[src/rtl/fp_mul_pkg.sv]
// Shared types and constants for the FP32 multiplier post-normalise stage.
// Operand classes, special encodings and flag bit positions.
package fp_mul_pkg;

  typedef enum logic [1:0] {
    CLS_NORMAL = 2'd0,
    CLS_ZERO   = 2'd1,
    CLS_INF    = 2'd2,
    CLS_NAN    = 2'd3
  } cls_e;

  localparam logic [31:0] FP32_QNAN = 32'h7FC0_0000;
  localparam int FP32_BIAS = 127;
  localparam int EXP_MAX   = 255;

  localparam int FLG_INV = 3;
  localparam int FLG_OVF = 2;
  localparam int FLG_UNF = 1;
  localparam int FLG_INX = 0;

  typedef struct packed {
    logic        sign;
    cls_e        cls;
    logic [22:0] frac;
    logic        g;
    logic        s;
  } norm_t;

endpackage

[src/rtl/fp_mul_norm_round_inc.sv]
// Significand rounding increment for the FP32 multiplier.
// FP_MUL_RNE_EN selects round-to-nearest-even; otherwise truncate.
module fp_round_inc (
  input  logic [22:0] frac,
  input  logic        g,
  input  logic        s,
  output logic        carry,
  output logic [22:0] frac_out
);

`ifdef FP_MUL_RNE_EN
  logic inc;

  assign inc = g & (s | frac[0]);
  assign {carry, frac_out} = {1'b0, frac} + 24'(inc);
`else
  logic unused_gs;

  assign unused_gs = g ^ s;
  assign carry     = 1'b0;
  assign frac_out  = frac;
`endif

endmodule

[src/rtl/fp_mul_norm_round.sv]
// FP32 multiply normalise/round/pack, 2-stage valid/ready pipeline.
// Rounding mode set by FP_MUL_RNE_EN (see fp_round_inc).
module fp_mul_norm_round
  import fp_mul_pkg::*;
#(
  parameter int EXP_W = 10,
  parameter int BIAS  = FP32_BIAS
) (
  input  logic                    CLK,
  input  logic                    RST,
  input  logic                    in_valid,
  output logic                    in_ready,
  input  logic                    in_sign,
  input  logic signed [EXP_W-1:0] in_exp,
  input  logic [47:0]             in_mant,
  input  logic [1:0]              in_cls,
  output logic                    out_valid,
  input  logic                    out_ready,
  output logic [31:0]             out_result,
  output logic [3:0]              out_flags
);

  localparam int EW = EXP_W + 1;
  localparam int EMAX =
    (BIAS == FP32_BIAS) ? EXP_MAX : 2 * BIAS + 1;
  localparam logic signed [EW-1:0] EMAX_E = EW'(EMAX);

  logic adv1, adv2;
  logic s1_valid, s2_valid;

  norm_t                 n1, s1;
  logic signed [EW-1:0]  n1_exp, s1_exp;

  logic                  carry;
  logic [22:0]           r_frac;
  logic signed [EW-1:0]  r_exp;
  logic [31:0]           res;
  logic [3:0]            flg;

  assign adv2      = !s2_valid | out_ready;
  assign adv1      = !s1_valid | adv2;
  assign in_ready  = adv1;
  assign out_valid = s2_valid;

  // normalise: pick leading-one position, split frac/guard/sticky
  always_comb begin
    n1      = '0;
    n1.sign = in_sign;
    n1.cls  = cls_e'(in_cls);
    n1_exp  = {in_exp[EXP_W-1], in_exp};
    if (in_mant[47]) begin
      n1.frac = in_mant[46:24];
      n1.g    = in_mant[23];
      n1.s    = |in_mant[22:0];
      n1_exp  = {in_exp[EXP_W-1], in_exp} + EW'(1);
    end else begin
      n1.frac = in_mant[45:23];
      n1.g    = in_mant[22];
      n1.s    = |in_mant[21:0];
    end
  end

  // stage 1 register: normalised beat
  always_ff @(posedge CLK or negedge RST) begin
    if (!RST) begin
      s1_valid <= 1'b0;
      s1       <= '0;
      s1_exp   <= '0;
    end else if (adv1) begin
      s1_valid <= in_valid;
      if (in_valid) begin
        s1     <= n1;
        s1_exp <= n1_exp;
      end
    end
  end

  fp_round_inc u_round (
    .frac     (s1.frac),
    .g        (s1.g),
    .s        (s1.s),
    .carry    (carry),
    .frac_out (r_frac)
  );

  assign r_exp = s1_exp + EW'(carry);

  // round/pack with specials first, then range checks
  always_comb begin
    res = {s1.sign, r_exp[7:0], r_frac};
    flg = '0;
    unique case (s1.cls)
      CLS_NAN: begin
        res          = FP32_QNAN;
        flg[FLG_INV] = 1'b1;
      end
      CLS_INF:  res = {s1.sign, 8'hFF, 23'h0};
      CLS_ZERO: res = {s1.sign, 31'h0};
      CLS_NORMAL: begin
        if (r_exp >= EMAX_E) begin
          res          = {s1.sign, 8'hFF, 23'h0};
          flg[FLG_OVF] = 1'b1;
          flg[FLG_INX] = 1'b1;
        end else if (r_exp[EW-1] || r_exp == '0) begin
          res          = {s1.sign, 31'h0};
          flg[FLG_UNF] = 1'b1;
          flg[FLG_INX] = 1'b1;
        end else begin
          flg[FLG_INX] = s1.g | s1.s;
        end
      end
      default: res = FP32_QNAN;
    endcase
  end

  // stage 2 register: packed result held under backpressure
  always_ff @(posedge CLK or negedge RST) begin
    if (!RST) begin
      s2_valid   <= 1'b0;
      out_result <= '0;
      out_flags  <= '0;
    end else if (adv2) begin
      s2_valid <= s1_valid;
      if (s1_valid) begin
        out_result <= res;
        out_flags  <= flg;
      end
    end
  end

endmodule

[config.mk]
export PLATFORM = asap7
export DESIGN_NAME = fp_mul_norm_round
export DESIGN_NICKNAME = d
export VERILOG_FILES = /design/src/rtl/fp_mul_pkg.sv /design/src/rtl/fp_mul_norm_round_inc.sv /design/src/rtl/fp_mul_norm_round.sv
export SDC_FILE = /design/constraint.sdc
export NUM_CORES = 1
export LEC_CHECK = 0
export ABC_AREA = 1
export BUFFER_PORTS_ARGS = -buffer_cell BUFx2_ASAP7_75t_R
export CELL_PAD_IN_SITES_DETAIL_PLACEMENT = 0
export CELL_PAD_IN_SITES_GLOBAL_PLACEMENT = 1
export CORE_AREA = 2 2 13.8 14
export CORNER = TC
export CTS_CLUSTER_DIAMETER = 40
export DETAILED_ROUTE_END_ITERATION = 16
export DIE_AREA = 0 0 15.8 16
export PLACE_DENSITY = 0.82
export SYNTH_ARGS = -nofsm -noshare
export SYNTH_HDL_FRONTEND = slang
export SYNTH_SLANG_ARGS = --single-unit
[constraint.sdc]
# times in ps, capacitances in fF
create_clock -name CLK -period 320 [get_ports CLK]
set_input_delay 64 -clock CLK [delete_from_list [all_inputs] [get_ports CLK]]
set_output_delay 64 -clock CLK [all_outputs]
set_load 1 [all_outputs]
==> out/results.tsv, run 1 <==
stage	metric	value	unit
route	wl_per_cell	1.772	um
finish	final_area	74.05	um2
finish	fill_cells	774	
route	drt_pass1_iterations	2	
synth	synth_top_area_share	0.4851	
floorplan	fp-row-count	43	
route	dr_wl_m4	135	um
synth	synth_area_leaders	DFFASRHQNx1, AO21x1, OAI21x1	
route	dr_wl_m3	567	um
worst_setup_path	crit_fanout	3	
route	routed_wl	1226	um
synth	synth.ff_latch_count	77	
global_routing	grt_overflow	0	
sta	setup_tns	0	ps
clock_network	cts_tree	built	
worst_setup_path	endpoint	in_ready	
finish	fin_nets	668	
finish	diodes	0	
worst_setup_path	worst_path_max_delay_cell	DFFASRHQNx1	
synth	avgSynthCellArea	0.1419	um2
route	ant_nets	0	
worst_setup_path	rr_startpoint	out_valid	
clock_network	clock_path_buffers	2	
job	maxCapViolations	0	
route	wl_m2	467	um
sta	clock_skew	3.833	ps
worst_setup_path	reg2reg_to	out_result[5]	
place	gp_congestion	0.5615	
synth	synth.largest_area_cell	DFFASRHQNx1	
route	drc	0	
synth	syn-cell-area	60.17	um2
global_routing	grt_max_degree	54	
place	portBuffers	102	
power	p_per_area	8767	nW/um2
sta	post-route-period-util	0.8866	
floorplan	top_level_ports	103	
worst_setup_path	critPathCaptureType	output pin	
clock_network	numCtsBuffers	9	
worst_setup_path	cpPeakStageDelay	77	ps
power	finalPower	649.2	uW
sta	final_hold_viol_count	0	
synth	netlist_instances	424	
clock_network	post-cts-setup-buffers	0	
place	dp_worst_setup_slack	36.14	ps
synth	ys_seq_area_frac	0.4851	
power	leakagePower	49.30	nW
global_routing	first_global_vias	3875	
floorplan	die_height	16	um
sta	fmax	3.525	GHz
clock_network	clk_pin_slew_worst_paths	23	ps
sta	period_needed	283.7	ps
floorplan	start_util	0.4423	
clock_network	cts_hold_buf	0	
status	outcome	completed	
route	routed_via_density	5.996	
place	dp_hpwl	975.6	um
sta	tightestPinTransition	117.8	ps
floorplan	core	136.0	um2
sta	rsz0062_at_grt	false	
floorplan	die_x	15.80	um
sta	worst_slack	36.30	ps
finish	post_route_cells_drive_above_1_share	0.3102	
worst_hold_path	min_path_type	in2async	
global_routing	grt_pass1_wl	1978	um
worst_setup_path	crit_path_start_kind	flip-flop	
sta	max_slew_margin	0.6318	
finish	utilization	0.5443	
clock_network	clock-sinks	77	
finish	syn2layout_area_growth	23.07	%
clock_network	clk_latency	62	ps
clock_network	cts-root-buf	BUFx4	
worst_setup_path	worst_ep_arrival_time	220	ps
worst_setup_path	cp-startpoint	out_valid	
worst_setup_path	reg2reg_slack	45	ps
clock_network	htreeDepth	3	
synth	ys_warn_count	1	
floorplan	fp.dieArea	252.8	um2
worst_setup_path	crit_chain	NOR2x2, AND2x2, INVx1, BUFx2	
worst_setup_path	path_class	reg2out	
worst_setup_path	worstPathRequired	256	ps
synth	synth_cell_types	33	
worst_setup_path	rr_worst_depth	7	
sta	slew_violations	0	
route	drt-initial-drc-count	61	
sta	setup_violations	0	
route	vias	4149	
global_routing	grt_use_total	0.06034	
clock_network	ctsResizeCount	0	
place	dpl_cell_area	72.38	um2
power	peakVddDrop	4.114	mV
state kept, by name, summed over array words and instances, names as in the netlist:
name	count
s1	28
s1_exp	11
out_flags	4
out_valid	1
s1_valid	1
out_result	32
cell usage after synthesis:
cell,number
AND5x1,1
TIEHIx1,1
AND3x4,1
AOI22x1,4
AO21x1,60
NAND3x1,1
NOR2x1,44
AOI21x1,9
BUFx12f,2
BUFx3,4
AO21x2,1
OAI21x1,37
NAND2x1,29
BUFx6f,4
INVx2,3
AND2x2,41
BUFx2,11
NAND3x2,1
AND4x1,4
OR2x2,3
AO22x1,2
OR3x1,2
AND3x1,2
OR4x1,4
NOR3x2,1
OA21x2,3
XOR2x2,2
NAND2x2,1
NOR2x2,4
INVx1,62
OAI22x1,2
DFFASRHQNx1,77
AO32x1,1
per-stage QoR:
stage	hold slack [ps]	std cells
5_1_grt	10.17	692
2_1_floorplan	42.84	500
3_5_place_dp	57.83	678
6_report	12.51	692
4_1_cts	12.99	692
3_3_place_gp	57.78	678
area by class of cell:
class / count / area (um2) / area share
Clock buffer: 14 / 1.677 / 0.02264
Inverter: 65 / 2.887 / 0.03898
Multi-Input combinational cell: 260 / 25.79 / 0.3483
Sequential cell: 77 / 29.19 / 0.3942
Tap cell: 86 / 2.508 / 0.03386
Tie cell: 77 / 3.368 / 0.04548
Timing Repair Buffer: 113 / 8.631 / 0.1166
power by group:
part	switching (mW)	leakage (nW)	internal, mW	total (mW)
Clock	0.0894	2.13	0.0957	0.185
Combinational	0.0981	34.4	0.0816	0.180
Sequential	0.0254	12.7	0.259	0.284
worst min path at each step:
stage	startpoint	endpoint	slack, ps
2_1_floorplan	RST	out_flags[0]	43
3_3_place_gp	s1[23]	out_result[21]	58
3_5_place_dp	s1[11]	out_result[9]	58
4_1_cts	out_ready	out_valid	13
5_1_grt	out_ready	out_valid	10
6_report	RST	s1[7]	13
placed cells by master, fill, tap and decap left out:
cell and n:
AND2x2 41, AND3x1 2, AND3x4 1, AND4x1 4, AND5x1 1, AO21x1 60
AO21x2 1, AO22x1 2, AO32x1 1, AOI21x1 9, AOI22x1 4, BUFx10 3
BUFx2 104, BUFx3 7, BUFx4 9, BUFx6f 4, DFFASRHQNx1 77, INVx1 62
INVx2 3, NAND2x1 29, NAND2x2 1, NAND3x1 1, NAND3x2 1, NOR2x1 44
NOR2x2 4, NOR3x2 1, OA21x2 3, OAI21x1 37, OAI22x1 2, OR2x2 3
OR3x1 2, OR4x1 4, TIEHIx1 77, XOR2x2 2
worst max-delay path, delay by kind of cell, from the launching register on:
kind                   cells  cell delay (ps)
flip-flops                 1               77
AND/OR/NAND/NOR            2               51
buffers and inverters      2               29
kinds of logic (layout without fill, tap and decap cells):
kind of cell | count (synthesis) | after routing | share of synthesized area
flops | 77 | 77 | 0.4851
simple gates | 139 | 139 | 0.2193
buf+inv | 86 | 192 | 0.08553
xor+xnor | 2 | 2 | 0.005331
other cells | 1 | 77 | 0.0007269
compound gates | 119 | 119 | 0.2040
metal layers:
metal	part of all wire	GRT usage
M2	0.38	0.1301
M3	0.46	0.1118
M4	0.11	0.03307
M5	0.046	0.02270
M6	0	0
M7	0	0
Power figures use the tool's default switching activity.
==> run 2: changes to the inputs <==
--- a/config.mk
+++ b/config.mk
@@ -14,6 +14,7 @@
 export CTS_CLUSTER_DIAMETER = 40
 export DETAILED_ROUTE_END_ITERATION = 16
 export DIE_AREA = 0 0 15.8 16
+export MAX_ROUTING_LAYER = M5
 export PLACE_DENSITY = 0.82
 export SYNTH_ARGS = -nofsm -noshare
 export SYNTH_HDL_FRONTEND = slang
==> out/results.tsv, run 2 (same netlist as run 1, synthesis figures left out) <==
stage	metric	value	unit
clock_network	numCtsBuffers	9	
sta	setup_tns	0	ps
route	drc	0	
route	routed_via_density	5.922	
clock_network	cts-root-buf	BUFx4	
floorplan	start_util	0.4423	
route	drt-initial-drc-count	81	
global_routing	first_global_vias	3977	
place	dpl_cell_area	72.38	um2
floorplan	die_height	16	um
sta	period_needed	284.5	ps
clock_network	clk_latency	63	ps
sta	fmax	3.514	GHz
worst_setup_path	cp.depth	4	
floorplan	fp.dieArea	252.8	um2
status	outcome	completed	
finish	regMostFlops	out_result	
route	wl_per_cell	1.756	um
clock_network	cts_hold_buf	0	
worst_setup_path	crit_chain	NOR2x2, AND2x2, INVx1, BUFx2	
finish	syn2layout_area_growth	23.28	%
route	routed_wl	1219	um
power	finalPower	654.7	uW
route	ant_nets	0	
floorplan	top_level_ports	103	
finish	final_area	74.18	um2
place	portBuffers	102	
worst_setup_path	critPathBufInv	2	
sta	max_slew_margin	0.6393	
clock_network	clock-sinks	77	
global_routing	grt_max_degree	54	
global_routing	grt_use_total	0.07835	
finish	diodes	0	
sta	tightestPinTransition	115.4	ps
sta	whs	12.61	ps
worst_setup_path	path_delay_family	flip-flops	
power	peakVddDrop	4.105	mV
global_routing	grt_overflow	0	
finish	post_route_cells_drive_above_1_share	0.3125	
place	gp_congestion	0.6197	
clock_network	clock_path_buffers	2	
route	drt_pass1_iterations	4	
power	p_per_area	8825	nW/um2
worst_setup_path	endpoint	in_ready	
clock_network	clk_pin_slew_worst_paths	23	ps
finish	layout_common_cells	BUFx2, DFFASRHQNx1, TIEHIx1	
worst_setup_path	rr_worst_depth	7	
sta	final_hold_viol_count	0	
worst_setup_path	reg2reg_to	out_result[5]	
worst_setup_path	worst_ep_arrival_time	221	ps
worst_setup_path	cp-startpoint	out_valid	
finish	reg.largest.list	out_result (32), s1 (28), s1_exp (11)	
sta	setup_violations	0	
sta	post-route-period-util	0.8892	
worst_setup_path	critPathCaptureType	output pin	
worst_setup_path	crit_path_start_kind	flip-flop	
place	dp_hpwl	967.7	um
floorplan	core	136.0	um2
worst_hold_path	min_path_type	in2async	
finish	largest_register_ffs	32	
global_routing	grt_pass1_wl	1961	um
worst_setup_path	worst_path_max_delay_cell	DFFASRHQNx1	
finish	fin_nets	668	
floorplan	fp-row-count	43	
power	leakagePower	49.41	nW
worst_setup_path	crit_fanout	3	
clock_network	htreeDepth	3	
worst_setup_path	path_class	reg2out	
worst_setup_path	cpPeakStageDelay	77	ps
clock_network	post-cts-setup-buffers	0	
route	vias	4110	
finish	final_common_cell	BUFx2	
worst_setup_path	reg2reg_slack	38	ps
worst_setup_path	worstPathRequired	256	ps
clock_network	cts_tree	built	
worst_setup_path	rr_startpoint	out_valid	
sta	clock_skew	4.150	ps
sta	slew_violations	0	
job	maxCapViolations	0	
clock_network	ctsResizeCount	0	
floorplan	die_x	15.80	um
sta	rsz0062_at_grt	false	
==> run 2: metrics by stage <==
step / instances / setup slack [ps] / util
finish: 694 / 35.46 / 0.5453
global route: 694 / 25.60 / 0.5453
CTS: 694 / 32.30 / 0.5453
detailed placement: 678 / 34.75 / 0.5320
global placement: 678 / 38.38 / 0.5320
floorplan: 500 / 58.46 / -
==> run 2: cell type report <==
type / instances / area, um2
clock inverters: 2 / 0.1604
multi-input cells: 260 / 25.79
fillers: 760 / 61.86
flip-flops and latches: 77 / 29.19
repair buffers: 113 / 8.631
tie cells: 77 / 3.368
well taps: 86 / 2.508
inverters: 65 / 2.887
clock buffers: 14 / 1.648
==> run 2: layer usage <==
metal | up-vias | wire (um) | track usage
M4 | 61 | 156 | 0.03605
M5 | 0 | 74 | 0.02885
M3 | 202 | 534 | 0.1056
M1 | 1623 | - | -
M6 | 0 | 0 | -
M2 | 2224 | 454 | 0.1282
M7 | - | 0 | -
==> run 2: worst min path at each step <==
| stage | to | slack (ps) | cells after the start |
|---|---|---|---|
| CTS | out_valid | 11 | 2 |
| global placement | out_result[21] | 58 | 1 |
| global route | out_valid | 8 | 2 |
| floorplan | out_flags[0] | 43 | 0 |
| finish | s1[7] | 13 | 1 |
| detailed placement | out_result[31] | 57 | 1 |
==> run 2: where the power goes <==
part           total [mW]  internal (mW)  switching (mW)  leakage [nW]
Clock               0.191         0.0957          0.0952          2.24
Sequential          0.284          0.259          0.0251          12.7
Combinational       0.180         0.0816          0.0983          34.4
==> run 3: changes to the inputs <==
--- a/config.mk
+++ b/config.mk
@@ -5,17 +5,16 @@
 export SDC_FILE = /design/constraint.sdc
 export NUM_CORES = 1
 export LEC_CHECK = 0
-export ABC_AREA = 1
 export BUFFER_PORTS_ARGS = -buffer_cell BUFx2_ASAP7_75t_R
 export CELL_PAD_IN_SITES_DETAIL_PLACEMENT = 0
 export CELL_PAD_IN_SITES_GLOBAL_PLACEMENT = 1
-export CORE_AREA = 2 2 13.8 14
+export CORE_AREA = 2 2 14 14.2
 export CORNER = TC
 export CTS_CLUSTER_DIAMETER = 40
 export DETAILED_ROUTE_END_ITERATION = 16
-export DIE_AREA = 0 0 15.8 16
+export DIE_AREA = 0 0 16 16.2
 export MAX_ROUTING_LAYER = M5
-export PLACE_DENSITY = 0.82
+export PLACE_DENSITY = 0.79
 export SYNTH_ARGS = -nofsm -noshare
 export SYNTH_HDL_FRONTEND = slang
 export SYNTH_SLANG_ARGS = --single-unit
==> constraint.sdc (replaced) <==
# times in ps, capacitances in fF
create_clock -name CLK -period 260 [get_ports CLK]
set_input_delay 52 -clock CLK [delete_from_list [all_inputs] [get_ports CLK]]
set_output_delay 52 -clock CLK [all_outputs]
set_load 1 [all_outputs]
==> out/results.tsv, run 3 <==
stage	metric	value	unit
sta	setup_tns	0	ps
sta	rsz0062_at_grt	false	
synth	synth.ff_latch_count	77	
sta	slew_violations	0	
worst_setup_path	critPathCaptureType	flip-flop	
place	gp_congestion	0.6172	
floorplan	fp-row-count	44	
finish	largest_register_ffs	32	
power	combPwrFrac	0.268	
worst_setup_path	worst_path_max_delay_cell	DFFASRHQNx1	
synth	synth.largest_area_cell	DFFASRHQNx1	
finish	fin_nets	618	
global_routing	grt_pass1_wl	1952	um
floorplan	start_util	0.3983	
worst_setup_path	worstPathRequired	303	ps
global_routing	first_global_vias	3765	
worst_setup_path	crit_fanout	22	
power	p_clk_frac	0.265	
worst_setup_path	crit_chain	AND4x2, AND3x1, OR5x1, BUFx6f, OAI22x1	
power	peakVddDrop	3.074	mV
clock_network	clk_latency	63	ps
synth	avgSynthCellArea	0.1586	um2
power	p_per_area	10970	nW/um2
place	dpl_cell_area	69.88	um2
synth	synth_area_leaders	DFFASRHQNx1, AOI21x1, OAI22x1	
synth	netlist_instances	356	
worst_setup_path	worst_ep_arrival_time	296	ps
sta	max_slew_margin	0.6894	
route	drt_pass1_iterations	2	
worst_setup_path	cpPeakStageDelay	72	ps
route	vias	4011	
finish	syn2layout_area_growth	27.55	%
synth	yosysMostFrequentCell	DFFASRHQNx1	
power	power.internal	525.7	uW
sta	final_hold_viol_count	0	
worst_setup_path	path_delay_family	simple AND/OR/NAND/NOR gates	
finish	fill_cells	781	
global_routing	grt_overflow	0	
synth	yosys-top-cells-count	DFFASRHQNx1, INVx1, NAND2x1, AOI21x1	
finish	regMostFlops	out_result	
finish	layout_common_cells	BUFx2, DFFASRHQNx1, TIEHIx1	
place	dp_hpwl	995	um
finish	utilization	0.5080	
route	routed_wl	1230	um
synth	synth_flop_cell	DFFASRHQNx1	
floorplan	top_level_ports	103	
worst_setup_path	path_class	reg2reg	
global_routing	grt_use_total	0.07576	
status	outcome	completed	
sta	worst_slack	6.611	ps
sta	setup_violations	0	
clock_network	numCtsBuffers	9	
floorplan	core	141.8	um2
finish	reg.largest.list	out_result (32), s1 (28), s1_exp (11)	
finish	final_common_cell	BUFx2	
worst_setup_path	crit_path_start_kind	flip-flop	
global_routing	grt_max_degree	49	
floorplan	die_height	16.20	um
clock_network	clock_path_buffers	2	
clock_network	cts-root-buf	BUFx4	
sta	period_needed	253.4	ps
finish	multi_input_area	22.50	um2
place	portBuffers	102	
sta	post-route-period-util	0.9746	
power	p_sw_frac	0.3344	
floorplan	die_x	16	um
power	leakagePower	47.57	nW
synth	synth_cell_types	33	
synth	syn-cell-area	56.47	um2
route	routed_via_density	6.219	
clock_network	clk_pin_slew_worst_paths	26	ps
finish	post_route_cells_drive_above_1_share	0.3627	
clock_network	htreeDepth	3	
synth	ys_warn_count	1	
worst_hold_path	min_path_type	in2async	
route	drt-initial-drc-count	90	
job	maxCapViolations	0	
synth	ys_seq_area_frac	0.5169	
route	wl_per_cell	1.907	um
synth	synth_top_area_share	0.5169	
worst_setup_path	critPathBufInv	1	
route	ant_nets	0	
finish	register_area	29.19	um2
sta	fmax	3.947	GHz
place	dp_worst_setup_slack	5.686	ps
sta	tightestPinTransition	99.38	ps
sta	clock_skew	3.897	ps
synth	ys_async_sr_fraction	1.000	
floorplan	fp.dieArea	259.2	um2
power	switchingPower	264.2	uW
clock_network	cts_hold_buf	0	
power	power_frac_seq	0.467	
finish	diodes	0	
finish	final_area	72.03	um2
clock_network	clock-sinks	77	
route	drc	0	
clock_network	cts_tree	built	
-- run 3: layout make-up --
class	instances	share of cell area
sequential	77	0.4053
tie	77	0.04676
multi-input combinational	200	0.3123
timing repair buffer	131	0.1443
inverter	57	0.03462
tap	88	0.03563
clock buffer	12	0.01761
clock inverter	3	0.003441
-- run 3: metal layers --
| layer | global-route usage | wire length, um | up-vias |
|---|---|---|---|
| M2 | 0.1224 | 456 | 2168 |
| M1 | - | - | 1536 |
| M4 | 0.03190 | 156 | 60 |
| M7 | - | 0 | - |
| M3 | 0.1045 | 536 | 247 |
| M5 | 0.02913 | 80 | 0 |
| M6 | - | 0 | 0 |
-- run 3: cell families (layout without fill, tap and decap cells) --
logic type      after synthesis  in the layout  synth area share
other cells                   1             77         0.0007746
simple gates                 81             81            0.1399
compound gates              113            113            0.2414
buf+inv                      78            203           0.08391
flops                        77             77            0.5169
xor+xnor                      6              6           0.01704
-- run 3: final timing paths --
| check | depth (start not counted) | slack [ps] | to | from |
|---|---|---|---|---|
| max | 5 | 7 | out_result[0] | s1_exp[3] |
| min | 2 | 0.9 | s1[19] | RST |
| max reg2reg | 5 | 7 | out_result[0] | s1_exp[3] |
| min reg2reg | 1 | 55 | out_result[18] | s1[20] |
| max in group asynchronous | 2 | 216 | s1[6] | RST |
| min in group CLK | 2 | 10 | s1[25] | in_cls[0] |
-- run 3: through the flow --
stage / std cells / power [mW] / hold WS (ps)
after global placement: 623 / 0.5842 / 57.30
after global routing: 645 / 0.8203 / 0.4088
final: 645 / 0.7899 / 0.9346
after CTS: 641 / 0.7923 / 6.380
after detailed placement: 623 / 0.5870 / 57.48
after floorplan: 432 / 0.5104 / 30.84
-- run 3: power groups by stage --
stage	Sequential [mW]	Clock [mW]	Combinational, mW
final	0.369	0.210	0.212
after global routing	0.372	0.223	0.225
after CTS	0.370	0.212	0.211
after detailed placement	0.379	0	0.208
after global placement	0.377	0	0.207
after floorplan	0.376	0	0.134
-- run 3: timing repair --
action	in CTS	in global routing
endpoints found under the setup margin	1	6
setup buffers	3	4
gates resized for setup	0	1
pin swaps	1	1
-- run 3: worst reg2reg max path, stage by stage (launching register included) --
cell and delay [ps]:
DFFASRHQNx1 72, AND4x2 30, AND3x1 20, OR5x1 51, BUFx6f 33, OAI22x1 28
